This design was run with a modified .lib file in place of the original IHP SG13G2 PDK's. Gate delays, capacitances and power were changed (see the excerpt below), so these are not the results of the original IHP SG13G2. The PDK's .lef, .gds and wire RC files are unchanged.

==> src/rtl/servo_pkg.sv <==
// Shared types and constants for the servo motion ramp.
//   angle_t          : 8-bit servo angle
//   state_e          : ramp FSM encoding (ST_IDLE, ST_MOVE, ST_SETTLE)
//   NUM_SERVOS       : channel count (base, shoulder, elbow, gripper)
//   HOME_ANGLE_DEF   : default park angle after reset
//   clamp_angle()    : saturate an angle into [lo, hi]
package servo_pkg;

    typedef logic [7:0] angle_t;

    typedef enum logic [1:0] {
        ST_IDLE   = 2'd0,
        ST_MOVE   = 2'd1,
        ST_SETTLE = 2'd2
    } state_e;

    localparam int unsigned NUM_SERVOS     = 4;
    localparam int unsigned HOME_ANGLE_DEF = 128;

    function automatic angle_t clamp_angle(input angle_t a, input angle_t lo, input angle_t hi);
        angle_t r;
        r = a;
        if (a < lo) r = lo;
        if (a > hi) r = hi;
        return r;
    endfunction

endpackage

==> src/rtl/servo_ramp_step.sv <==
// Combinational single-channel slew step.
// Ports:
//   angle_i     : current registered angle
//   target_i    : latched target angle
//   next_o      : angle after one ramp tick (moves at most STEP_SIZE, never overshoots)
//   at_target_o : current angle already equals target
module servo_ramp_step
    import servo_pkg::*;
#(
    parameter int unsigned STEP_SIZE = 2
) (
    input  angle_t angle_i,
    input  angle_t target_i,
    output angle_t next_o,
    output logic   at_target_o
);

    localparam logic [8:0] Step = 9'(STEP_SIZE);

    logic signed [8:0] diff;
    logic        [8:0] mag;

    always_comb begin
        // 9-bit signed difference covers the full -255..255 range
        diff        = $signed({1'b0, target_i}) - $signed({1'b0, angle_i});
        mag         = diff[8] ? $unsigned(-diff) : $unsigned(diff);
        at_target_o = (diff == 9'sd0);
        if (mag <= Step) begin
            next_o = target_i;
        end else if (!diff[8]) begin
            next_o = angle_i + Step[7:0];
        end else begin
            next_o = angle_i - Step[7:0];
        end
    end

endmodule

==> src/rtl/servo_motion_ramp.sv <==
// Slew-rate limiter between the gesture decoder and the 4-channel servo PWM driver.
// Accepts four target angles over valid/ready, then ramps each angle output toward
// its target by at most STEP_SIZE per ramp tick (CLK_FREQ/STEP_HZ cycles apart).
// Once all channels are on target and SETTLE_TICKS ticks have elapsed, done pulses.
// Optional feature: define SERVO_RAMP_LIMIT_EN to clamp accepted targets into
// [ANGLE_MIN, ANGLE_MAX]; otherwise targets are latched unmodified.
// Ports:
//   clk, rst_n        : clock, synchronous active-low reset
//   cmd_valid_i       : target command valid
//   cmd_ready_o       : block can accept a command (IDLE and out of reset)
//   cmd_angle_[0-3]_i : target angles (base, shoulder, elbow, gripper)
//   angle_[0-3]_o     : registered ramped angles to the PWM driver
//   busy_o            : high in MOVE or SETTLE
//   done_o            : one-cycle pulse when a command completes
module servo_motion_ramp
    import servo_pkg::*;
#(
    parameter int unsigned CLK_FREQ     = 100_000_000,
    parameter int unsigned STEP_HZ      = 1000,
    parameter int unsigned STEP_SIZE    = 2,
    parameter int unsigned SETTLE_TICKS = 50,
    parameter int unsigned HOME_ANGLE   = HOME_ANGLE_DEF,
    parameter int unsigned ANGLE_MIN    = 16,
    parameter int unsigned ANGLE_MAX    = 240
) (
    input  logic       clk,
    input  logic       rst_n,
    input  logic       cmd_valid_i,
    output logic       cmd_ready_o,
    input  logic [7:0] cmd_angle_0_i,
    input  logic [7:0] cmd_angle_1_i,
    input  logic [7:0] cmd_angle_2_i,
    input  logic [7:0] cmd_angle_3_i,
    output logic [7:0] angle_0_o,
    output logic [7:0] angle_1_o,
    output logic [7:0] angle_2_o,
    output logic [7:0] angle_3_o,
    output logic       busy_o,
    output logic       done_o
);

    localparam int unsigned DIV     = CLK_FREQ / STEP_HZ;
    localparam int unsigned TickW   = (DIV > 1) ? $clog2(DIV) : 1;
    localparam int unsigned SettleW = (SETTLE_TICKS > 0) ? $clog2(SETTLE_TICKS + 1) : 1;

    localparam logic [TickW-1:0]   TickLast  = TickW'(DIV - 1);
    localparam logic [SettleW-1:0] SettleEnd = SettleW'(SETTLE_TICKS);
    localparam angle_t             Home      = angle_t'(HOME_ANGLE);
    localparam angle_t             LimLo     = angle_t'(ANGLE_MIN);
    localparam angle_t             LimHi     = angle_t'(ANGLE_MAX);

`ifdef SERVO_RAMP_LIMIT_EN
    localparam bit LimitEn = 1'b1;
`else
    localparam bit LimitEn = 1'b0;
`endif

    state_e               state_q;
    logic [TickW-1:0]     tick_cnt_q;
    logic [SettleW-1:0]   settle_cnt_q;
    logic                 busy_q;
    logic                 done_q;
    angle_t               angle_q  [NUM_SERVOS];
    angle_t               target_q [NUM_SERVOS];

    angle_t               cmd_ang  [NUM_SERVOS];
    angle_t               cmd_lat  [NUM_SERVOS];
    angle_t               next_ang [NUM_SERVOS];
    logic [NUM_SERVOS-1:0] at_tgt;
    logic                 all_at_tgt;
    logic                 tick;
    logic                 accept;
    logic [TickW-1:0]     tick_cnt_nxt;
    logic [SettleW-1:0]   settle_inc;

    assign cmd_ang[0] = cmd_angle_0_i;
    assign cmd_ang[1] = cmd_angle_1_i;
    assign cmd_ang[2] = cmd_angle_2_i;
    assign cmd_ang[3] = cmd_angle_3_i;

    always_comb begin
        for (int i = 0; i < NUM_SERVOS; i++) begin
            cmd_lat[i] = LimitEn ? clamp_angle(cmd_ang[i], LimLo, LimHi) : cmd_ang[i];
        end
    end

    for (genvar g = 0; g < NUM_SERVOS; g++) begin : g_step
        servo_ramp_step #(
            .STEP_SIZE (STEP_SIZE)
        ) u_step (
            .angle_i     (angle_q[g]),
            .target_i    (target_q[g]),
            .next_o      (next_ang[g]),
            .at_target_o (at_tgt[g])
        );
    end

    assign cmd_ready_o  = (state_q == ST_IDLE) & rst_n;
    assign accept       = cmd_valid_i & cmd_ready_o;
    assign all_at_tgt   = &at_tgt;
    // Counter only advances outside IDLE, so gating on state keeps IDLE tick-free.
    assign tick         = (state_q != ST_IDLE) && (tick_cnt_q == TickLast);
    assign tick_cnt_nxt = tick ? '0 : tick_cnt_q + TickW'(1);
    assign settle_inc   = settle_cnt_q + SettleW'(1);

    always_ff @(posedge clk) begin
        if (!rst_n) begin
            state_q      <= ST_IDLE;
            tick_cnt_q   <= '0;
            settle_cnt_q <= '0;
            busy_q       <= 1'b0;
            done_q       <= 1'b0;
            for (int i = 0; i < NUM_SERVOS; i++) begin
                angle_q[i]  <= Home;
                target_q[i] <= Home;
            end
        end else begin
            done_q <= 1'b0;
            unique case (state_q)
                ST_IDLE: begin
                    if (accept) begin
                        target_q   <= cmd_lat;
                        tick_cnt_q <= '0;
                        busy_q     <= 1'b1;
                        state_q    <= ST_MOVE;
                    end
                end
                ST_MOVE: begin
                    tick_cnt_q <= tick_cnt_nxt;
                    // Arrival is judged on registered angles, so a zero-distance
                    // command leaves MOVE on its first cycle.
                    if (all_at_tgt) begin
                        settle_cnt_q <= '0;
                        if (SETTLE_TICKS == 0) begin
                            busy_q  <= 1'b0;
                            done_q  <= 1'b1;
                            state_q <= ST_IDLE;
                        end else begin
                            state_q <= ST_SETTLE;
                        end
                    end else if (tick) begin
                        angle_q <= next_ang;
                    end
                end
                ST_SETTLE: begin
                    tick_cnt_q <= tick_cnt_nxt;
                    if (tick) begin
                        settle_cnt_q <= settle_inc;
                        if (settle_inc == SettleEnd) begin
                            busy_q  <= 1'b0;
                            done_q  <= 1'b1;
                            state_q <= ST_IDLE;
                        end
                    end
                end
                default: begin
                    busy_q  <= 1'b0;
                    state_q <= ST_IDLE;
                end
            endcase
        end
    end

    assign angle_0_o = angle_q[0];
    assign angle_1_o = angle_q[1];
    assign angle_2_o = angle_q[2];
    assign angle_3_o = angle_q[3];
    assign busy_o    = busy_q;
    assign done_o    = done_q;

endmodule

==> config.mk <==
export PLATFORM = ihp-sg13g2
export DESIGN_NAME = servo_motion_ramp
export DESIGN_NICKNAME = d
export VERILOG_FILES = /design/src/rtl/servo_pkg.sv /design/src/rtl/servo_ramp_step.sv /design/src/rtl/servo_motion_ramp.sv
export SDC_FILE = /design/constraint.sdc
export NUM_CORES = 1
export LEC_CHECK = 0
export BUFFER_PORTS_ARGS = -buffer_cell sg13g2_buf_2
export CAP_MARGIN = 25
export CORE_MARGIN = 20
export CORE_UTILIZATION = 35
export CTS_CLUSTER_DIAMETER = 30
export DETAILED_ROUTE_END_ITERATION = 8
export LIB_FILES = /design/modified/sg13g2_stdcell_typ_1p20V_25C.lib
export PLACE_DENSITY_LB_ADDON = 0.25
export SYNTH_ARGS = -nofsm -noshare
export SYNTH_HDL_FRONTEND = slang
export SYNTH_HIERARCHICAL = 1
export SYNTH_SLANG_ARGS = --single-unit
export TNS_END_PERCENT = 100
==> constraint.sdc <==
create_clock -name clk -period 2 [get_ports clk]
set_input_delay 0.2 -clock clk [delete_from_list [all_inputs] [get_ports clk]]
set_output_delay 0.2 -clock clk [all_outputs]
set_load 0.005 [all_outputs]
==> ihp-sg13g2_excerpts/config.mk <==
# Some lines of ihp-sg13g2/config.mk
# A value set with ?= is a default, which the design's own settings replace.
export DONT_USE_CELLS += \
sg13g2_lgcp_1 \
sg13g2_sighold \
sg13g2_slgcp_1 \
sg13g2_dfrbp_2
export IO_PLACER_V ?= Metal2
export IO_PLACER_H ?= Metal3
export MIN_ROUTING_LAYER    ?= Metal2
export MAX_ROUTING_LAYER    ?= Metal5
==> ihp-sg13g2_excerpts/tech.lef <==
# Some lines of ihp-sg13g2/lef/sg13g2_tech.lef
LAYER Metal1
  TYPE ROUTING ;
  DIRECTION HORIZONTAL ;
  PITCH 0.42 ;
  WIDTH 0.16 ;
END Metal1
LAYER Metal2
  TYPE ROUTING ;
  DIRECTION VERTICAL ;
  PITCH 0.48 ;
  WIDTH 0.20 ;
END Metal2
LAYER Metal3
  TYPE ROUTING ;
  DIRECTION HORIZONTAL ;
  PITCH 0.42 ;
  WIDTH 0.20 ;
END Metal3
LAYER Metal4
  TYPE ROUTING ;
  DIRECTION VERTICAL ;
  PITCH 0.48 ;
  WIDTH 0.20 ;
END Metal4
LAYER Metal5
  TYPE ROUTING ;
  DIRECTION HORIZONTAL ;
  PITCH 0.42 ;
  WIDTH 0.20 ;
END Metal5
# Some lines of ihp-sg13g2/lef/sg13g2_stdcell.lef
SITE CoreSite
  CLASS CORE ;
  SIZE 0.48 BY 3.78 ;
END CoreSite
==> ihp-sg13g2_excerpts/setRC.tcl <==
# Some lines of ihp-sg13g2/setRC.tcl
# kohm/um and pF/um, for estimates until the routed wires are extracted.
set_layer_rc -layer Metal2 -resistance 2.53519E-03 -capacitance 1.69121E-04
set_layer_rc -layer Metal3 -resistance 1.54329E-03 -capacitance 1.82832E-04
set_layer_rc -layer Metal4 -resistance 6.31424E-04 -capacitance 1.66454E-04
set_layer_rc -layer Metal5 -resistance 6.84051E-04 -capacitance 8.57431E-05
set_wire_rc -signal -resistance 2.07259E-03 -capacitance 1.73072E-04
set_wire_rc -clock -resistance 2.48603E-03 -capacitance 1.44812E-04
==> ihp-sg13g2_excerpts/modified/cells.lib <==
/* modified .lib (not the original values) */
/* An excerpt, not the whole library; the values are the modified ones that the flow read. Cells:
   for some kinds of gate, the type with the most instances after synthesis of the first run. Some
   cells of the worst setup path after layout of the first run are included. Delay tables are given
   for some arcs of that path, cut to the rows and columns near its slews and loads. Where several
   tables fit an arc's edges, the slowest sets its delay; tables that set no delay on this path are
   left out. The other tables are samples, cut to their first index points. Everything else is left
   out. */
/* /design/modified/sg13g2_stdcell_typ_1p20V_25C.lib (modified) */
library (sg13g2_stdcell_typ_1p20V_25C) {
  delay_model : table_lookup;
  capacitive_load_unit (1,pf);
  leakage_power_unit : "1pW";
  time_unit : "1ns";
  voltage_unit : "1V";
  input_threshold_pct_fall : 50;
  input_threshold_pct_rise : 50;
  nom_voltage : 1.2;
  output_threshold_pct_fall : 50;
  output_threshold_pct_rise : 50;
  slew_lower_threshold_pct_fall : 20;
  slew_lower_threshold_pct_rise : 20;
  slew_upper_threshold_pct_fall : 80;
  slew_upper_threshold_pct_rise : 80;
  power_lut_template (POWER_7x7ds1) {
    variable_1 : input_transition_time;
    variable_2 : total_output_net_capacitance;
  }
  lu_table_template (TIMING_DELAY_7x7ds1) {
    variable_1 : input_net_transition;
    variable_2 : total_output_net_capacitance;
  }
  power_lut_template (passive_POWER_7x1ds1) {
    variable_1 : input_transition_time;
  }
  cell (sg13g2_a21oi_1) {
    area : 9.072;
    cell_leakage_power : 49.2251;
    pin (Y) {
      direction : "output";
      function : "!((A1*A2)+B1)";
      max_capacitance : 0.3;
      internal_power () {
        related_pin : "B1";
        rise_power (POWER_7x7ds1) {
          index_1 ("0.0186, 0.0966");
          index_2 ("0.001, 0.0234");
          values ( \
            "0.00330717, 0.00396702", \
            "0.00321951, 0.00360002" \
          );
        }
      }
    }
    pin (A1) {
      direction : "input";
      capacitance : 0.00286322;
    }
    pin (A2) {
      direction : "input";
      capacitance : 0.00289702;
    }
    pin (B1) {
      direction : "input";
      capacitance : 0.00273438;
    }
  }
  cell (sg13g2_a221oi_1) {
    area : 14.5152;
    pin (Y) {
      direction : "output";
      function : "!((A1*A2)+(B1*B2)+C1)";
      max_capacitance : 0.3;
      timing () {
        related_pin : "A1";
        timing_sense : negative_unate;
        timing_type : combinational;
        when : "(A2 * B1 * !B2 * !C1)";
        cell_rise (TIMING_DELAY_7x7ds1) {
          index_1 ("0.0186, 0.0966");
          index_2 ("0.001, 0.0234");
          values ( \
            "0.103586, 0.298129", \
            "0.131083, 0.327666" \
          );
        }
      }
    }
    pin (A1) {
      direction : "input";
      capacitance : 0.00281822;
    }
    pin (A2) {
      direction : "input";
      capacitance : 0.00285235;
    }
    pin (B1) {
      direction : "input";
      capacitance : 0.0027783;
    }
    pin (B2) {
      direction : "input";
      capacitance : 0.00286956;
    }
    pin (C1) {
      direction : "input";
      capacitance : 0.0027131;
    }
  }
  cell (sg13g2_and2_1) {
    area : 9.072;
    cell_leakage_power : 53.6679;
    pin (X) {
      direction : "output";
      function : "(A*B)";
      max_capacitance : 0.3;
      timing () {
        related_pin : "A";
        timing_sense : positive_unate;
        timing_type : combinational;
        cell_rise (TIMING_DELAY_7x7ds1) {
          index_1 ("0.0186, 0.0966");
          index_2 ("0.001, 0.0234");
          values ( \
            "0.0623196, 0.126977", \
            "0.092578, 0.15815" \
          );
        }
      }
    }
    pin (A) {
      direction : "input";
      capacitance : 0.00226288;
    }
    pin (B) {
      direction : "input";
      capacitance : 0.00225715;
    }
  }
  cell (sg13g2_buf_1) {
    area : 7.2576;
    cell_leakage_power : 40.8173;
    pin (X) {
      direction : "output";
      function : "A";
      max_capacitance : 0.3;
    }
    pin (A) {
      direction : "input";
      capacitance : 0.00239919;
    }
  }
  cell (sg13g2_buf_8) {
    area : 23.5872;
    pin (X) {
      direction : "output";
      function : "A";
      max_capacitance : 2.4;
      timing () {
        related_pin : "A";
        timing_sense : positive_unate;
        timing_type : combinational;
        cell_rise (TIMING_DELAY_7x7ds1) {
          index_1 ("0.0186, 0.0966");
          index_2 ("0.001, 0.1872");
          values ( \
            "0.0368745, 0.0849493", \
            "0.0618278, 0.110679" \
          );
        }
      }
    }
    pin (A) {
      direction : "input";
      capacitance : 0.00907973;
    }
  }
  cell (sg13g2_dfrbpq_1) {
    area : 48.9888;
    cell_leakage_power : 229.732;
    pin (Q) {
      direction : "output";
      function : "IQ";
      max_capacitance : 0.3;
      timing () {
        related_pin : "CLK";
        timing_sense : non_unate;
        timing_type : rising_edge;
        cell_fall (TIMING_DELAY_7x7ds1) {
          index_1 ("0.0186, 0.0966, 0.174");
          index_2 ("0.039, 0.0648");
          values ( \
            "0.177924, 0.219627", \
            "0.20557, 0.247252", \
            "0.223978, 0.265646" \
          );
        }
      }
    }
    pin (CLK) {
      direction : "input";
      capacitance : 0.00252041;
      internal_power () {
        rise_power (passive_POWER_7x1ds1) {
          index_1 ("0.0186, 0.0966, 0.174");
          values ( \
            "0.0135876, 0.0131124, 0.0131449" \
          );
        }
      }
    }
    pin (D) {
      direction : "input";
      capacitance : 0.00129185;
    }
    pin (RESET_B) {
      direction : "input";
      capacitance : 0.00462886;
    }
    ff (IQ,IQN) {
      clear : "RESET_B'";
      clocked_on : "CLK";
      next_state : "D";
    }
  }
  cell (sg13g2_inv_1) {
    area : 5.4432;
    cell_leakage_power : 22.0511;
    pin (Y) {
      direction : "output";
      function : "!(A)";
      max_capacitance : 0.3;
      timing () {
        related_pin : "A";
        timing_sense : negative_unate;
        timing_type : combinational;
        cell_rise (TIMING_DELAY_7x7ds1) {
          index_1 ("0.0186, 0.0966, 0.174");
          index_2 ("0.001, 0.0234, 0.039");
          values ( \
            "0.0230325, 0.0950845, 0.143513", \
            "0.0446134, 0.142664, 0.193023", \
            "0.0553944, 0.180354, 0.236585" \
          );
        }
      }
    }
    pin (A) {
      direction : "input";
      capacitance : 0.00243733;
    }
  }
  cell (sg13g2_mux2_1) {
    area : 18.144;
    cell_leakage_power : 155.194;
    pin (X) {
      direction : "output";
      function : "(!S*A0)+(S*A1)";
      max_capacitance : 0.3;
      timing () {
        related_pin : "S";
        timing_sense : negative_unate;
        timing_type : combinational;
        when : "(A0 * !A1)";
        cell_fall (TIMING_DELAY_7x7ds1) {
          index_1 ("0.0186, 0.0966, 0.174");
          index_2 ("0.001, 0.0234");
          values ( \
            "0.120588, 0.178075", \
            "0.149633, 0.207057", \
            "0.168141, 0.225463" \
          );
        }
      }
      internal_power () {
        related_pin : "S";
        rise_power (POWER_7x7ds1) {
          index_1 ("0.0186, 0.0966, 0.174");
          index_2 ("0.001, 0.0234");
          values ( \
            "0.0176997, 0.0184419", \
            "0.0175216, 0.0182261", \
            "0.0174607, 0.0180272" \
          );
        }
      }
    }
    pin (A0) {
      direction : "input";
      capacitance : 0.00339227;
    }
    pin (A1) {
      direction : "input";
      capacitance : 0.00351922;
    }
    pin (S) {
      direction : "input";
      capacitance : 0.00616138;
    }
  }
  cell (sg13g2_nand2_1) {
    area : 7.2576;
    cell_leakage_power : 43.0602;
    pin (Y) {
      direction : "output";
      function : "!(A*B)";
      max_capacitance : 0.3;
    }
    pin (A) {
      direction : "input";
      capacitance : 0.00285707;
    }
    pin (B) {
      direction : "input";
      capacitance : 0.00294834;
    }
  }
  cell (sg13g2_nand2b_1) {
    area : 9.072;
    pin (Y) {
      direction : "output";
      function : "!(!A_N*B)";
      max_capacitance : 0.3;
      timing () {
        related_pin : "A_N";
        timing_sense : positive_unate;
        timing_type : combinational;
        cell_fall (TIMING_DELAY_7x7ds1) {
          index_1 ("0.0186, 0.0966");
          index_2 ("0.001, 0.0234");
          values ( \
            "0.0676623, 0.171381", \
            "0.102447, 0.206806" \
          );
        }
      }
    }
    pin (A_N) {
      direction : "input";
      capacitance : 0.00221976;
    }
    pin (B) {
      direction : "input";
      capacitance : 0.00299512;
    }
  }
  cell (sg13g2_nor2_1) {
    area : 7.2576;
    cell_leakage_power : 43.9495;
    pin (Y) {
      direction : "output";
      function : "!(A+B)";
      max_capacitance : 0.3;
    }
    pin (A) {
      direction : "input";
      capacitance : 0.00337515;
    }
    pin (B) {
      direction : "input";
      capacitance : 0.00324016;
    }
  }
  cell (sg13g2_nor2b_2) {
    area : 12.7008;
    pin (Y) {
      direction : "output";
      function : "!(A+!B_N)";
      max_capacitance : 0.6;
      timing () {
        related_pin : "B_N";
        timing_sense : positive_unate;
        timing_type : combinational;
        cell_fall (TIMING_DELAY_7x7ds1) {
          index_1 ("0.0186, 0.0966, 0.174");
          index_2 ("0.001, 0.0468, 0.078");
          values ( \
            "0.0602427, 0.111608, 0.142679", \
            "0.0918824, 0.144151, 0.17528", \
            "0.113075, 0.166543, 0.197751" \
          );
        }
      }
    }
    pin (A) {
      direction : "input";
      capacitance : 0.00629553;
    }
    pin (B_N) {
      direction : "input";
      capacitance : 0.00297532;
    }
  }
  cell (sg13g2_o21ai_1) {
    area : 9.072;
    cell_leakage_power : 92.4472;
    pin (Y) {
      direction : "output";
      function : "!((A1+A2)*B1)";
      max_capacitance : 0.3;
      timing () {
        related_pin : "A2";
        timing_sense : negative_unate;
        timing_type : combinational;
        cell_fall (TIMING_DELAY_7x7ds1) {
          index_1 ("0.0186, 0.0966");
          index_2 ("0.001, 0.0234, 0.039");
          values ( \
            "0.0460072, 0.156397, 0.231496", \
            "0.0732018, 0.197427, 0.273496" \
          );
        }
      }
    }
    pin (A1) {
      direction : "input";
      capacitance : 0.00323669;
    }
    pin (A2) {
      direction : "input";
      capacitance : 0.00320698;
    }
    pin (B1) {
      direction : "input";
      capacitance : 0.00308124;
    }
  }
  cell (sg13g2_or2_1) {
    area : 9.072;
    cell_leakage_power : 80.4265;
    pin (X) {
      direction : "output";
      function : "(A+B)";
      max_capacitance : 0.3;
      timing () {
        related_pin : "A";
        timing_sense : positive_unate;
        timing_type : combinational;
        cell_rise (TIMING_DELAY_7x7ds1) {
          index_1 ("0.0186, 0.0966, 0.174");
          index_2 ("0.001, 0.0234");
          values ( \
            "0.0479117, 0.10399", \
            "0.0795008, 0.136024", \
            "0.0998725, 0.157134" \
          );
        }
      }
    }
    pin (A) {
      direction : "input";
      capacitance : 0.00212313;
    }
    pin (B) {
      direction : "input";
      capacitance : 0.00197552;
    }
  }
  cell (sg13g2_tiehi) {
    area : 7.2576;
    cell_leakage_power : 23.2264;
    pin (L_HI) {
      direction : "output";
      function : "1";
    }
  }
  cell (sg13g2_xnor2_1) {
    area : 14.5152;
    cell_leakage_power : 95.4358;
    pin (Y) {
      direction : "output";
      function : "!(A^B)";
      max_capacitance : 0.3;
      timing () {
        related_pin : "A";
        timing_sense : non_unate;
        timing_type : combinational;
        cell_rise (TIMING_DELAY_7x7ds1) {
          index_1 ("0.0186, 0.0966");
          index_2 ("0.001, 0.0234");
          values ( \
            "0.0500444, 0.171502", \
            "0.0753828, 0.201096" \
          );
        }
      }
    }
    pin (A) {
      direction : "input";
      capacitance : 0.00449743;
    }
    pin (B) {
      direction : "input";
      capacitance : 0.00407065;
    }
  }
}
Results with the modified .lib:
* Word level (Yosys, flattened, before mapping)
Cells that the tools add are included.
Storage, ports and cells: flip-flop bits (word level) 91, input bits 35, output and inout port bits 35, logic and storage cells 93
Cells by class: $add $sub $neg 18, $lt $le $gt $ge 4, equality and inequality tests 8, mux-type cells 28, bitwise operators 4, reduce and logical (&&, ||, !) cells 18
Operator list (number):
- $mux W8 | 8
- $le A9 B2 Y1 const B | 4
- $logic_not A9 Y1 | 4
- $mux W9 | 4
- $neg A9 Y9 | 4
- $sub A8 B8 Y9 | 4
- $mux W17 | 2
- $pmux W17 S2 | 1
- $add A8 B2 Y8 const B | 4
- $sub A8 B2 Y8 const B | 4
- $add A17 B1 Y17 const B | 1
- $eq A17 B17 Y1 const B | 1
- $mux W6 | 2
- $pmux W6 S2 | 1
- $reduce_and A4 Y1 | 3
- $reduce_and A3 Y1 | 3
- $mux W2 | 4
- $ne A2 B2 Y1 const B | 4
- $add A6 B1 Y6 const B | 1
- $eq A6 B6 Y1 const B | 1
- $pmux W2 S3 | 1
- $reduce_bool A2 Y1 | 3
- $mux W1 | 4
- $reduce_and A2 Y1 | 2
- 8 further kinds | 10

* Longest topological paths before layout
Gate-level depths: netlist of the first run.
depth after elaboration 5, depth in mapped cells 17

* By module
Netlist of the first run, hierarchy kept.
By module, submodules not included:
- servo_motion_ramp | instances 1, cells each 429, area each 7783.7 µm², sequential area each 4458.0 µm²
- servo_ramp_step | instances 4, cells each 188, area each 1816.1 µm², sequential area each 0.0 µm²

* Worst setup path after synthesis of the first run
OpenSTA, ideal clock, no wires.
path kind register to register, start point register target_q[2] (netlist name), end point register angle_q (netlist bit angle_0_o[7]), library setup time 0.089 ns, arrival 1.858 ns, path slack 0.053 ns, stages on the path, launching flop included 16, buffers on the path 2, cell sequence dfrbpq_1 > inv_1 > a221oi_1 > nor2_1 > a221oi_1 > o21ai_1 > nor3_2 > xnor2_1 > nor3_1 > nand4_1 > nor2b_1 > nand4_1 > buf_2 > buf_4 > mux2_1 > nand2b_1
On the way: longest elaborated chain between the ends 5
RTL lines:
- start, declared | line servo_motion_ramp.sv:64 | angle_t target_q [NUM_SERVOS];
- start signal, assigned by index | line servo_motion_ramp.sv:115 | target_q[i] <= Home;
- start signal, assigned | line servo_motion_ramp.sv:122 | target_q <= cmd_lat;
- $sub A8 B8 Y9 | line servo_ramp_step.sv:25 | diff = $signed({1'b0, target_i}) - $signed({1'b0, angle_i});
- $logic_not A9 Y1 | line servo_ramp_step.sv:27 | at_target_o = (diff == 9'sd0);
- net at_tgt[3] | line servo_motion_ramp.sv:69 | logic [NUM_SERVOS-1:0] at_tgt;
- $reduce_and A4 Y1 | line servo_motion_ramp.sv:100 | assign all_at_tgt = &at_tgt;
- $not A1 Y1 (no source line)
- $reduce_and A3 Y1 (no source line)
- end signal, assigned by index | line servo_motion_ramp.sv:114 | angle_q[i] <= Home;
- end signal, assigned | line servo_motion_ramp.sv:142 | angle_q <= next_ang;
- end, declared | line servo_motion_ramp.sv:63 | angle_t angle_q [NUM_SERVOS];
The timed path passes the listed nets, and every way through them passes these cells. A chain may end at the register's enable or synchronous reset.

* Final worst setup path of the first run
start point register angle_q (netlist bit angle_1_o[2]), end point register angle_q (netlist bit angle_0_o[7])
On the way: longest elaborated chain between the ends 5
RTL lines (line):
- $sub A8 B8 Y9 | servo_ramp_step.sv:25
- $logic_not A9 Y1 | servo_ramp_step.sv:27
- net at_tgt[1] | servo_motion_ramp.sv:69
- $reduce_and A4 Y1 | servo_motion_ramp.sv:100
- $not A1 Y1 (no source line)
- $reduce_and A3 Y1 (no source line)
The timed path passes the listed nets, and every way through them passes these cells.

* Cells and area after synthesis of the first run, for the excerpt's cell types
Cells by type:
- nor2_1 | number 110, area of all instances 798.3 µm²
- a21oi_1 | number 107, area of all instances 970.7 µm²
- o21ai_1 | number 98, area of all instances 889.1 µm²
- dfrbpq_1 | number 91, area of all instances 4458.0 µm²
- inv_1 | number 85, area of all instances 462.7 µm²
- nand2_1 | number 82, area of all instances 595.1 µm²
- mux2_1 | number 53, area of all instances 961.6 µm²
- nand2b_1 | number 53, area of all instances 480.8 µm²
- and2_1 | number 51, area of all instances 462.7 µm²
- xnor2_1 | number 33, area of all instances 479.0 µm²
- buf_1 | number 32, area of all instances 232.2 µm²
- or2_1 | number 25, area of all instances 226.8 µm²
- a221oi_1 | number 21, area of all instances 304.8 µm²
- tiehi | number 1, area of all instances 7.3 µm²
- other types (19) | number 339, area of all instances 3719.0 µm²
- all cells | number 1181, area of all instances 15048.1 µm²

* Cell delays on the worst setup path of the routed design of the first run
With extracted wires. A load is pins plus wire; the timer also models wire resistance, so a delay can differ from the table's value at that load.
Start of the path: path kind register to register, clock arrival at the launching flip-flop 0.1904 ns
Arc by arc:
- dfrbpq_1 | pins CLK to Q, edge in and out rise to fall, wire delay to the input 0.0000 ns, input slew 0.0176 ns, output load 0.0424 pF, arc delay 0.1822 ns
- nand2_1 | pins B to Y, edge in and out fall to rise, wire delay to the input 0.0015 ns, input slew 0.0986 ns, output load 0.0081 pF, arc delay 0.0849 ns
- o21ai_1 | pins A2 to Y, edge in and out rise to fall, wire delay to the input 0.0000 ns, input slew 0.0630 ns, output load 0.0060 pF, arc delay 0.0876 ns
- a21o_1 | pins B1 to X, edge in and out fall to fall, wire delay to the input 0.0001 ns, input slew 0.0688 ns, output load 0.0100 pF, arc delay 0.1329 ns
- a221oi_1 | pins A1 to Y, edge in and out fall to rise, wire delay to the input 0.0001 ns, input slew 0.0456 ns, output load 0.0055 pF, arc delay 0.1523 ns
- buf_2 | pins A to X, edge in and out rise to rise, wire delay to the input 0.0001 ns, input slew 0.1319 ns, output load 0.0272 pF, arc delay 0.0959 ns
- buf_1 | pins A to X, edge in and out rise to rise, wire delay to the input 0.0003 ns, input slew 0.0445 ns, output load 0.0300 pF, arc delay 0.0955 ns
- nand2_2 | pins B to Y, edge in and out rise to fall, wire delay to the input 0.0004 ns, input slew 0.0846 ns, output load 0.0080 pF, arc delay 0.0763 ns
- o21ai_1 | pins B1 to Y, edge in and out fall to rise, wire delay to the input 0.0001 ns, input slew 0.0524 ns, output load 0.0038 pF, arc delay 0.0551 ns
- a21oi_1 | pins A2 to Y, edge in and out rise to fall, wire delay to the input 0.0000 ns, input slew 0.0915 ns, output load 0.0054 pF, arc delay 0.0881 ns
- nor3_1 | pins A to Y, edge in and out fall to rise, wire delay to the input 0.0001 ns, input slew 0.0738 ns, output load 0.0036 pF, arc delay 0.1017 ns
- buf_2 | pins A to X, edge in and out rise to rise, wire delay to the input 0.0000 ns, input slew 0.0767 ns, output load 0.0147 pF, arc delay 0.0693 ns
- nand4_1 | pins D to Y, edge in and out rise to fall, wire delay to the input 0.0004 ns, input slew 0.0278 ns, output load 0.0036 pF, arc delay 0.1148 ns
- buf_2 | pins A to X, edge in and out fall to fall, wire delay to the input 0.0000 ns, input slew 0.0940 ns, output load 0.0123 pF, arc delay 0.0736 ns
- nor2b_2 | pins B_N to Y, edge in and out fall to fall, wire delay to the input 0.0001 ns, input slew 0.0219 ns, output load 0.0061 pF, arc delay 0.0673 ns
- nand4_1 | pins A to Y, edge in and out fall to rise, wire delay to the input 0.0000 ns, input slew 0.0379 ns, output load 0.0104 pF, arc delay 0.0671 ns
- buf_8 | pins A to X, edge in and out rise to rise, wire delay to the input 0.0001 ns, input slew 0.0780 ns, output load 0.0658 pF, arc delay 0.0724 ns
- buf_4 | pins A to X, edge in and out rise to rise, wire delay to the input 0.0003 ns, input slew 0.0306 ns, output load 0.0638 pF, arc delay 0.0840 ns
- mux2_1 | pins S to X, edge in and out rise to fall, wire delay to the input 0.0006 ns, input slew 0.0515 ns, output load 0.0031 pF, arc delay 0.1381 ns
- nand2b_1 | pins A_N to Y, edge in and out fall to fall, wire delay to the input 0.0000 ns, input slew 0.0317 ns, output load 0.0015 pF, arc delay 0.0758 ns
End of the path: arrival 2.1097 ns, required time 2.1124 ns, path slack 0.0027 ns

Results with the modified .lib:
==> results of run 1 <==
[report_power, final]
| part | total [mW] | switching (mW) | internal [mW] |
|---|---|---|---|
| registers | 3.13 | 0.0380 | 3.10 |
| logic | 0.796 | 0.390 | 0.407 |
| clock network | 2.10 | 0.590 | 1.51 |
[kinds of logic (layout without fill, tap and decap cells)]
logic type | after synthesis | in the layout | share of synthesized area [%]
AO/OA/AOI/OAI | 256 | 256 | 16.8
XOR/XNOR | 55 | 55 | 5.31
buffers and inverters | 133 | 390 | 5.69
flip-flops | 91 | 91 | 29.6
multiplexers | 53 | 53 | 6.39
other | 1 | 91 | 0.0482
AND/OR/NAND/NOR | 592 | 592 | 36.2
[metrics by stage]
stage | worst slack (ns) | instances | utilization [%]
after global routing | -0.148 | 1528 | 44.0
after detailed placement | -0.0522 | 1447 | 40.7
after global placement | -0.0412 | 1447 | 40.7
final | 0.00271 | 1528 | 44.0
after CTS | 0.00299 | 1494 | 43.1
after floorplan | 0.0531 | 1271 | -
[worst max path at each step]
stage / start / to / slack (ns) / cells after the start
detailed placement: target_q[16] / angle_2_o[3] / -0.05 / 18
floorplan: target_q[2] / angle_0_o[7] / 0.05 / 15
finish: angle_1_o[2] / angle_0_o[7] / 0.003 / 19
global route: target_q[25] / angle_2_o[4] / -0.15 / 18
global placement: target_q[16] / angle_0_o[7] / -0.04 / 18
CTS: target_q[8] / angle_1_o[7] / 0.003 / 17
[synthesized netlist by cell type, types with 3 or more instances]
cell      number  share of area, %
nand3b_1       5              0.42
or3_1         10              0.84
buf_4          3              0.29
nand4_1       23               1.7
nand3_1       77               4.6
nor2_1       110               5.3
a21oi_1      107               6.5
or4_1          8              0.77
buf_1         32               1.5
and3_1         4              0.34
nor4_1        25               1.8
nor2b_1       49               3.0
a21o_1        17               1.4
dfrbpq_1      91                30
a221oi_1      21               2.0
a22oi_1       13              0.94
xor2_1        22               2.1
nand2b_2       4              0.39
nor3_2         4              0.43
or2_1         25               1.5
mux2_1        53               6.4
buf_2         13              0.78
inv_1         85               3.1
and4_1         8              0.77
nor3_1        43               2.6
xnor2_1       33               3.2
and2_1        51               3.1
o21ai_1       98               5.9
nand2_1       82               4.0
nor4_2        10               1.4
nand2b_1      53               3.2
[layer usage]
metal   up-vias  global-route usage, %  routed length (um)
Metal1     4796                      -                   -
Metal2     4071                   18.0               17000
Metal3      215                   11.7               15000
Metal4        5                 0.0142                1340
Metal5        -                      0                  27
[repair_timing]
action | 4_1_cts | 5_1_grt
hold buffers | 0 | 0
resized for setup | 6 | 36
setup buffers | 25 | 41
pin swaps | 19 | 43
endpoints found under the setup margin | 32 | 36
[cell type report]
type	count	share of cell area, %
Clock buffer	22	4.28
Tie cell	91	3.55
Sequential cell	91	24.1
Timing Repair Buffer	283	12.9
Inverter	85	2.51
Multi-Input combinational cell	956	52.7
[critical path, cell delays in order, from the launching register on]
cell,delay (ns)
dfrbpq_1,0.18
nand2_1,0.08
o21ai_1,0.09
a21o_1,0.13
a221oi_1,0.15
buf_2,0.10
buf_1,0.10
nand2_2,0.08
o21ai_1,0.06
a21oi_1,0.09
nor3_1,0.10
buf_2,0.07
nand4_1,0.11
buf_2,0.07
nor2b_2,0.07
nand4_1,0.07
buf_8,0.07
buf_4,0.08
mux2_1,0.14
nand2b_1,0.08
[flip-flops by register name, summed over array words and instances, names as in the netlist, 2 cells and up]
signal        flops
target_q         32
tick_cnt_q       17
angle_0_o         8
angle_1_o         8
angle_2_o         8
angle_3_o         8
settle_cnt_q      6
state_q           2
==> run metrics, run 1 <==
Clock Path Buffers 2; WHS Path Cells 3; largest net degree at the start of global routing 17; vias in the first global route 8898; unrepaired setup endpoints after global routing true; Starting Density 35.6%; gr usage total 7.25%; Tot Pwr 6.03 mW; # rows 54; minimum clock period 2.00 ns; maximum fanout along the worst path 8; run status complete, but fails checks; max-fanout violation count 1; Synth Cell Area 15000 um^2; Unique masters post-synth 33; VDD IR-drop max 0.00764 V; CP Launch Type flip-flop; Die ar. 61200 um^2; Setup CP Type reg2reg; FF-to-FF setup slack 0.003 ns; Hold Crit Class in2reg; PD cells 324 nW/um^2; CTS clk-pin slew, worst paths 0.02 ns; #FFs+latches synth 91; max_slew headroom 85.6%; vias per cell 5.95; Max Clk Rate 0.501 GHz; Final ANT Viol Nets 0; vias after detailed routing 9087; CTS tree built; io pins 70; Seq/Total Area, Yosys 29.6%; antenna cell count 0; FF-to-FF path depth 19; YS warnings 7; Setup Skew 0.0183 ns; die height 247 um; HPWL Detailed 26.4 mm; Setup Viol. Count Final 0; first-pass GRT wire length 53.9 mm; Arrival @ worst endpoint 2.11 ns; WP data required 2.11 ns; violated checks max-fanout violations; final WL 33.4 mm; Final Cell Area 18600 um^2; Skew-Pair Late Insertion Delay 0.20 ns; port bufs 69; Hold Vio Cnt, Final 0; initial drt markers 551; RR Endpoint angle_0_o[7]; max-capacitance violation count 0; Pins Over Slew Limit 0; prevailing post-synth register cell dfrbpq_1; Core Area 42200 um^2; Placement Cell Area 17200 um^2; WHS 0.152 ns; Static Leak 636 nW; Layout fillers 2733; Slew @ Worst Pin 0.361 ns; Tcrit/Tclk final 99.9%; H-tree levels 4; RD Place Congestion 0.495; Post-route DRC 0; Hold EP target_q[5]; WL/cell 21.9 um; grt ovf 0; drt pass-1 iters 5; Die X 247 um; area grow syn2layout 23.5%; antenna violations before repair 0; area occupied by registers 4470 um^2; fin nets 1560; clock buffer count from CTS 17; mean area per synthesized cell 12.7 um^2; Tapcells 0; clock sink count 91; hold_sp cmd_angle_3_i[5]; post-synthesis instance total 1181; layout cell share with drive strength beyond 1 10.9%; commonest non-fill, non-tap cell in the layout buf_1; Critical R2R Launch angle_1_o[2]; root buf cell buf_8; crit end category flip-flop; most frequent cells in the layout buf_1 (180), nor2_1 (108), a21oi_1 (104), o21ai_1 (98), buf_2 (98); post-route setup TNS 0 ns; multi-input combinational cell area 9800 um^2
(Power assumes the default switching activity.)
==> run 2, diff against run 1 <==
Settings changed: GPL_TIMING_DRIVEN set to 0.
Clock period 2 ns to 2.6 ns, I/O delays scaled along.
Results with the modified .lib:
==> run 2 against run 1 <==
The run still ends with max-fanout violations unresolved. Largest cell class unchanged. Via count fell by 2.1%. Core utilization fell by 1.9 points. Non-clock buffer count fell by 82. Combinational power fell by 27%. Die area did not move.
==> run metrics, run 2 (synthesized netlist as in run 1, its figures left out) <==
largest net degree at the start of global routing 17 (unchanged); grt ovf 0 (unchanged); final WL 35.4 mm (+6.0%); most frequent cells in the layout nor2_1 (110), buf_1 (107), a21oi_1 (106), o21ai_1 (98), buf_2 (94); WL Metal4 1.05 mm (-22%); port bufs 69 (unchanged); commonest non-fill, non-tap cell in the layout nor2_1; Slew @ Worst Pin 0.328 ns (-0.0324 ns); H-tree levels 4 (unchanged); VDD IR-drop max 0.00506 V (-34%); unrepaired setup endpoints after global routing false; CP Launch Type flip-flop; Static Leak 652 nW (+2.5%); area grow syn2layout 18.2%; largest registers target_q (32), tick_cnt_q (17); Starting Density 35.6% (unchanged); Arrival @ worst endpoint 2.49 ns (+0.38 ns); clock sink count 91 (unchanged); # rows 54 (unchanged); Metal2 Wirelength 18.3 mm (+7.5%); Setup Skew 0.00345 ns (-0.0148 ns); internal power 3.82 mW (-24%); fin nets 1478 (-5.3%); layout cell share with drive strength beyond 1 9.96% (-0.97 points); crit end category flip-flop; root buf cell buf_8; HPWL Detailed 28.2 mm (+6.8%); Util after Layout 42.1% (-1.9 points); Clock Path Buffers 2 (unchanged); clock share of power 35.0% (+0.2 points); Post-route DRC 0 (unchanged); antenna cell count 0 (unchanged); Comb power frac 12.5% (-0.7 points); Max Clk Rate 0.420 GHz (-16%); Die X 247 um (unchanged); Hold Vio Cnt, Final 0 (unchanged); run status complete, but fails checks; WL/cell 24.5 um (+12%); max_slew headroom 86.9% (+1.3 points); max-capacitance violation count 0 (unchanged); Hold Crit Class in2reg; largest reg by FF count target_q; vias per cell 6.15 (+3.5%); vias after detailed routing 8900 (-2.1%); Final ANT Viol Nets 0 (unchanged); Die ar. 61200 um^2 (unchanged); sw frac 17.2% (+0.35 points); post-route setup TNS 0 ns (unchanged); first-pass GRT wire length 55.1 mm (+2.2%); CTS clk-pin slew, worst paths 0.02 ns (about the same); WL Metal3 16.1 mm (+7.1%); Tcrit/Tclk final 91.6% (-8.3 points); Seq pwr share 52.5% (+0.5 points); clock buffer count from CTS 17 (unchanged); CTS tree built; gr usage total 7.59% (+0.34 points); P_sw 0.796 mW (-22%); Skew-Pair Late Insertion Delay 0.19 ns (about the same); maximum fanout along the worst path 8 (unchanged); io pins 70 (unchanged); violated checks max-fanout violations; drt pass-1 iters 5 (unchanged); max reg flops 32 (unchanged); Tapcells 0 (unchanged); RD Place Congestion 0.490 (-1.1%); vias in the first global route 8723 (-2.0%); initial drt markers 426 (-23%); Core Area 42200 um^2 (unchanged); minimum clock period 2.38 ns (+0.384 ns); WP data required 2.71 ns (+0.60 ns); PD cells 260 nW/um^2 (-20%); antenna violations before repair 0 (unchanged); Pins Over Slew Limit 0 (unchanged); max-fanout violation count 1 (unchanged); die height 247 um (unchanged); Setup Viol. Count Final 0 (unchanged); Setup CP Type reg2reg
[run 2: routing by layer]
| metal | track usage [%] | part of all wire [%] |
|---|---|---|
| Metal2 | 18.7 | 52 |
| Metal3 | 12.3 | 45 |
| Metal4 | 0 | 3.0 |
| Metal5 | 0 | 0 |
[run 2: final timing paths]
kind | endpoint | cells after the start | from | slack (ns)
setup reg to reg | angle_3_o[2] | 22 | angle_1_o[2] | 0.22
hold reg to reg | settle_cnt_q[3] | 2 | settle_cnt_q[3] | 0.24
setup / recovery | angle_3_o[2] | 22 | angle_1_o[2] | 0.22
hold / removal | target_q[9] | 3 | cmd_angle_2_i[1] | 0.22
[run 2: what timing repair did]
action,CTS,global route
endpoints found under the setup margin,34,33
setup buffers,6,16
gates resized for setup,3,11
pin swaps,6,10
hold buffers,0,0
[run 2: cell type report]
type                       instances  area, um^2
tie                               91         660
multi-input combinational        956        9750
clock buffer                      22         795
fill                            2758       24400
sequential                        91        4460
buffer                            48         394
timing repair buffer             153        1260
inverter                          85         474
[run 2: critical path: stages, from the launching register on]
cell      delay, ns
dfrbpq_1       0.15
buf_2          0.07
buf_1          0.10
nor2b_1        0.10
nor3_1         0.11
nor2_1         0.07
a221oi_1       0.13
buf_2          0.08
buf_2          0.05
buf_1          0.11
a21oi_2        0.10
nor3_2         0.12
xnor2_1        0.10
nor3_1         0.15
nand4_1        0.13
buf_1          0.08
nor2b_1        0.09
nand4_1        0.06
buf_2          0.10
buf_4          0.08
buf_2          0.11
mux2_1         0.16
and2_1         0.07
[run 2: through the flow]
step | instances | total power [mW] | setup slack, ns | area (um^2) | hold WS, ns
after CTS | 1430 | 4.63 | 0.0271 | 17600 | 0.202
final | 1446 | 4.62 | 0.219 | 17800 | 0.224
after global placement | 1340 | 2.96 | -0.0790 | 16300 | 0.233
after global routing | 1446 | 4.76 | 0.00330 | 17800 | 0.203
after detailed placement | 1402 | 2.99 | -0.299 | 16800 | 0.232
after floorplan | 1271 | 2.84 | 0.653 | 15700 | 0.213
[run 2: power groups by stage]
stage | registers, mW | logic (mW) | clock network (mW)
after floorplan | 2.42 | 0.419 | 0
after global placement | 2.43 | 0.531 | 0
after detailed placement | 2.43 | 0.557 | 0
after CTS | 2.42 | 0.561 | 1.65
after global routing | 2.43 | 0.634 | 1.70
final | 2.42 | 0.578 | 1.62
==> run 3, diff against run 2 <==
Settings changed: CORE_MARGIN 20 to 30.
Results with the modified .lib:
==> run 3 against run 2 <==
The run still ends with max-fanout violations unresolved. Die area rose by 17%. Register-to-register slack got worse by 0.03 ns. Combinational power barely moved. Wire length rose by 2.1%. Largest power group unchanged. Core utilization barely moved. Clock-buffer cell count did not move. Via count fell by 0.54%. Sequential power barely moved. Worst hold slack got worse by 0.0022 ns. Global-route usage fell by 1.0 points. Power rose by 0.32%.
==> run metrics, run 3 (synthesized netlist as in run 1, its figures left out) <==
unrepaired setup endpoints after global routing false; Hold Crit Class in2reg; RD Place Congestion 0.502 (+2.5%); Static Leak 653 nW (+0.23%); Die X 267 um (+8.1%); Tapcells 0 (unchanged); Finished Layout Cells 1444 (-0.14%); WHS Path Cells 3 (unchanged); Hold Vio Cnt, Final 0 (unchanged); largest reg by FF count target_q; final WL 36.2 mm (+2.1%); minimum clock period 2.41 ns (+0.0314 ns); CTS tree built; die height 267 um (+8.1%); Max Clk Rate 0.414 GHz (-1.3%); Post-route DRC 0 (unchanged); max_slew headroom 85.9% (-0.98 points); run status complete, but fails checks; initial drt markers 422 (-0.94%); Die ar. 71500 um^2 (+17%); Worst Setup EP angle_1_o[0]; H-tree levels 4 (unchanged); dpl ws -0.302 ns (-0.00266 ns); Critical R2R Launch target_q[18]; post-route setup TNS 0 ns (unchanged); vias in the first global route 8748 (+0.29%); HPWL Detailed 28.7 mm (+1.8%); io pins 70 (unchanged); WP data required 2.71 ns (about the same); vias after detailed routing 8852 (-0.54%); layout cell share with drive strength beyond 1 9.97% (+0.014 points); Tot Pwr 4.63 mW (+0.32%); final worst setup slack 0.187 ns (-0.0314 ns); Arrival @ worst endpoint 2.52 ns (+0.03 ns); violated checks max-fanout violations; area grow syn2layout 18.1% (about the same); largest registers target_q (32), tick_cnt_q (17); root buf cell buf_8; WL/cell 25.1 um (+2.2%); VDD IR-drop max 0.00593 V (+17%); gr usage total 6.57% (-1.0 points); largest net degree at the start of global routing 17 (unchanged); max-fanout violation count 1 (unchanged); max reg flops 32 (unchanged); grt ovf 0 (unchanged); crit end category flip-flop; Final ANT Viol Nets 0 (unchanged); CTS clk-pin slew, worst paths 0.02 ns (about the same); first-pass GRT wire length 56.0 mm (+1.6%); Setup Skew 0.00448 ns (+0.00103 ns); RR Endpoint angle_1_o[0]; Setup Viol. Count Final 0 (unchanged); clock sink count 91 (unchanged); clock buffer count from CTS 17 (unchanged); Slew @ Worst Pin 0.353 ns (+0.0245 ns); Skew-Pair Late Insertion Delay 0.19 ns (about the same); Tcrit/Tclk final 92.8% (+1.2 points); # rows 54 (unchanged); Pins Over Slew Limit 0 (unchanged); port bufs 69 (unchanged); Clock Path Buffers 2 (unchanged); commonest non-fill, non-tap cell in the layout nor2_1; Starting Density 35.6% (unchanged); max-capacitance violation count 0 (unchanged); Setup CP Type reg2reg; maximum fanout along the worst path 8 (unchanged); CP Launch Type flip-flop; Core Area 42200 um^2 (unchanged); drt pass-1 iters 4 (-1); fin nets 1476 (-0.14%); vias per cell 6.13 (-0.40%); FF-to-FF setup slack 0.19 ns (-0.03 ns); antenna violations before repair 0 (unchanged); CP startpoint target_q[18]; Post-Place Cells 1401 (-0.071%); Util after Layout 42.1% (about the same); antenna cell count 0 (unchanged); PD cells 261 nW/um^2 (+0.38%); FF-to-FF path depth 17 (-23%); most frequent cells in the layout nor2_1 (110), buf_1 (105), a21oi_1 (105), o21ai_1 (98), buf_2 (95)
-- run 3: metal layers --
metal | GRT usage (%) | up-vias | wire [um]
Metal1 | - | 4631 | -
Metal2 | 16.0 | 4041 | 18700
Metal3 | 10.8 | 178 | 16500
Metal4 | 0 | 2 | 983
Metal5 | 0 | - | 6
-- run 3: how the worst min path moves through the flow --
stage                      from  slack [ns]               to
6_report       cmd_angle_2_i[0]        0.22      target_q[8]
5_1_grt        cmd_angle_3_i[5]        0.20      target_q[5]
4_1_cts        cmd_angle_3_i[3]        0.20      target_q[3]
3_5_place_dp    settle_cnt_q[3]        0.23  settle_cnt_q[3]
3_3_place_gp    settle_cnt_q[3]        0.23  settle_cnt_q[3]
2_1_floorplan   settle_cnt_q[3]        0.21  settle_cnt_q[3]
-- run 3: repair_timing --
item,in CTS,in global routing
pin swaps,5,9
hold endpoints to repair,0,0
hold buffers,0,0
resized for setup,3,10
setup buffers,7,14
setup endpoints to repair,35,33
-- run 3: power breakdown --
group / switching (mW) / internal, mW
registers: 0.0403 / 2.38
clock network: 0.473 / 1.16
logic: 0.299 / 0.280
total: 0.812 / 3.82
-- run 3: cell type report --
| class | count | area [um^2] |
|---|---|---|
| multi-input combinational | 956 | 9760 |
| buffer | 48 | 394 |
| timing repair buffer | 151 | 1240 |
| fill | 2755 | 24400 |
| inverter | 85 | 470 |
| tie | 91 | 660 |
| sequential | 91 | 4460 |
| clock buffer | 22 | 795 |
-- run 3: metrics by stage --
step / hold WS, ns / instance area (um^2)
finish: 0.221 / 17800
global route: 0.197 / 17800
CTS: 0.197 / 17600
detailed placement: 0.231 / 16800
global placement: 0.233 / 16300
floorplan: 0.213 / 15700
-- run 3: worst max-delay path: stages (launching register included) --
cell      delay [ns]
dfrbpq_1        0.20
inv_1           0.14
a221oi_1        0.22
nor2_1          0.07
a221oi_1        0.14
buf_2           0.08
buf_2           0.05
buf_1           0.10
a21oi_2         0.10
nor3_2          0.13
xnor2_1         0.15
a22oi_1         0.12
nor4_2          0.26
buf_2           0.11
buf_1           0.12
mux2_1          0.17
mux2_1          0.10
and2_1          0.07
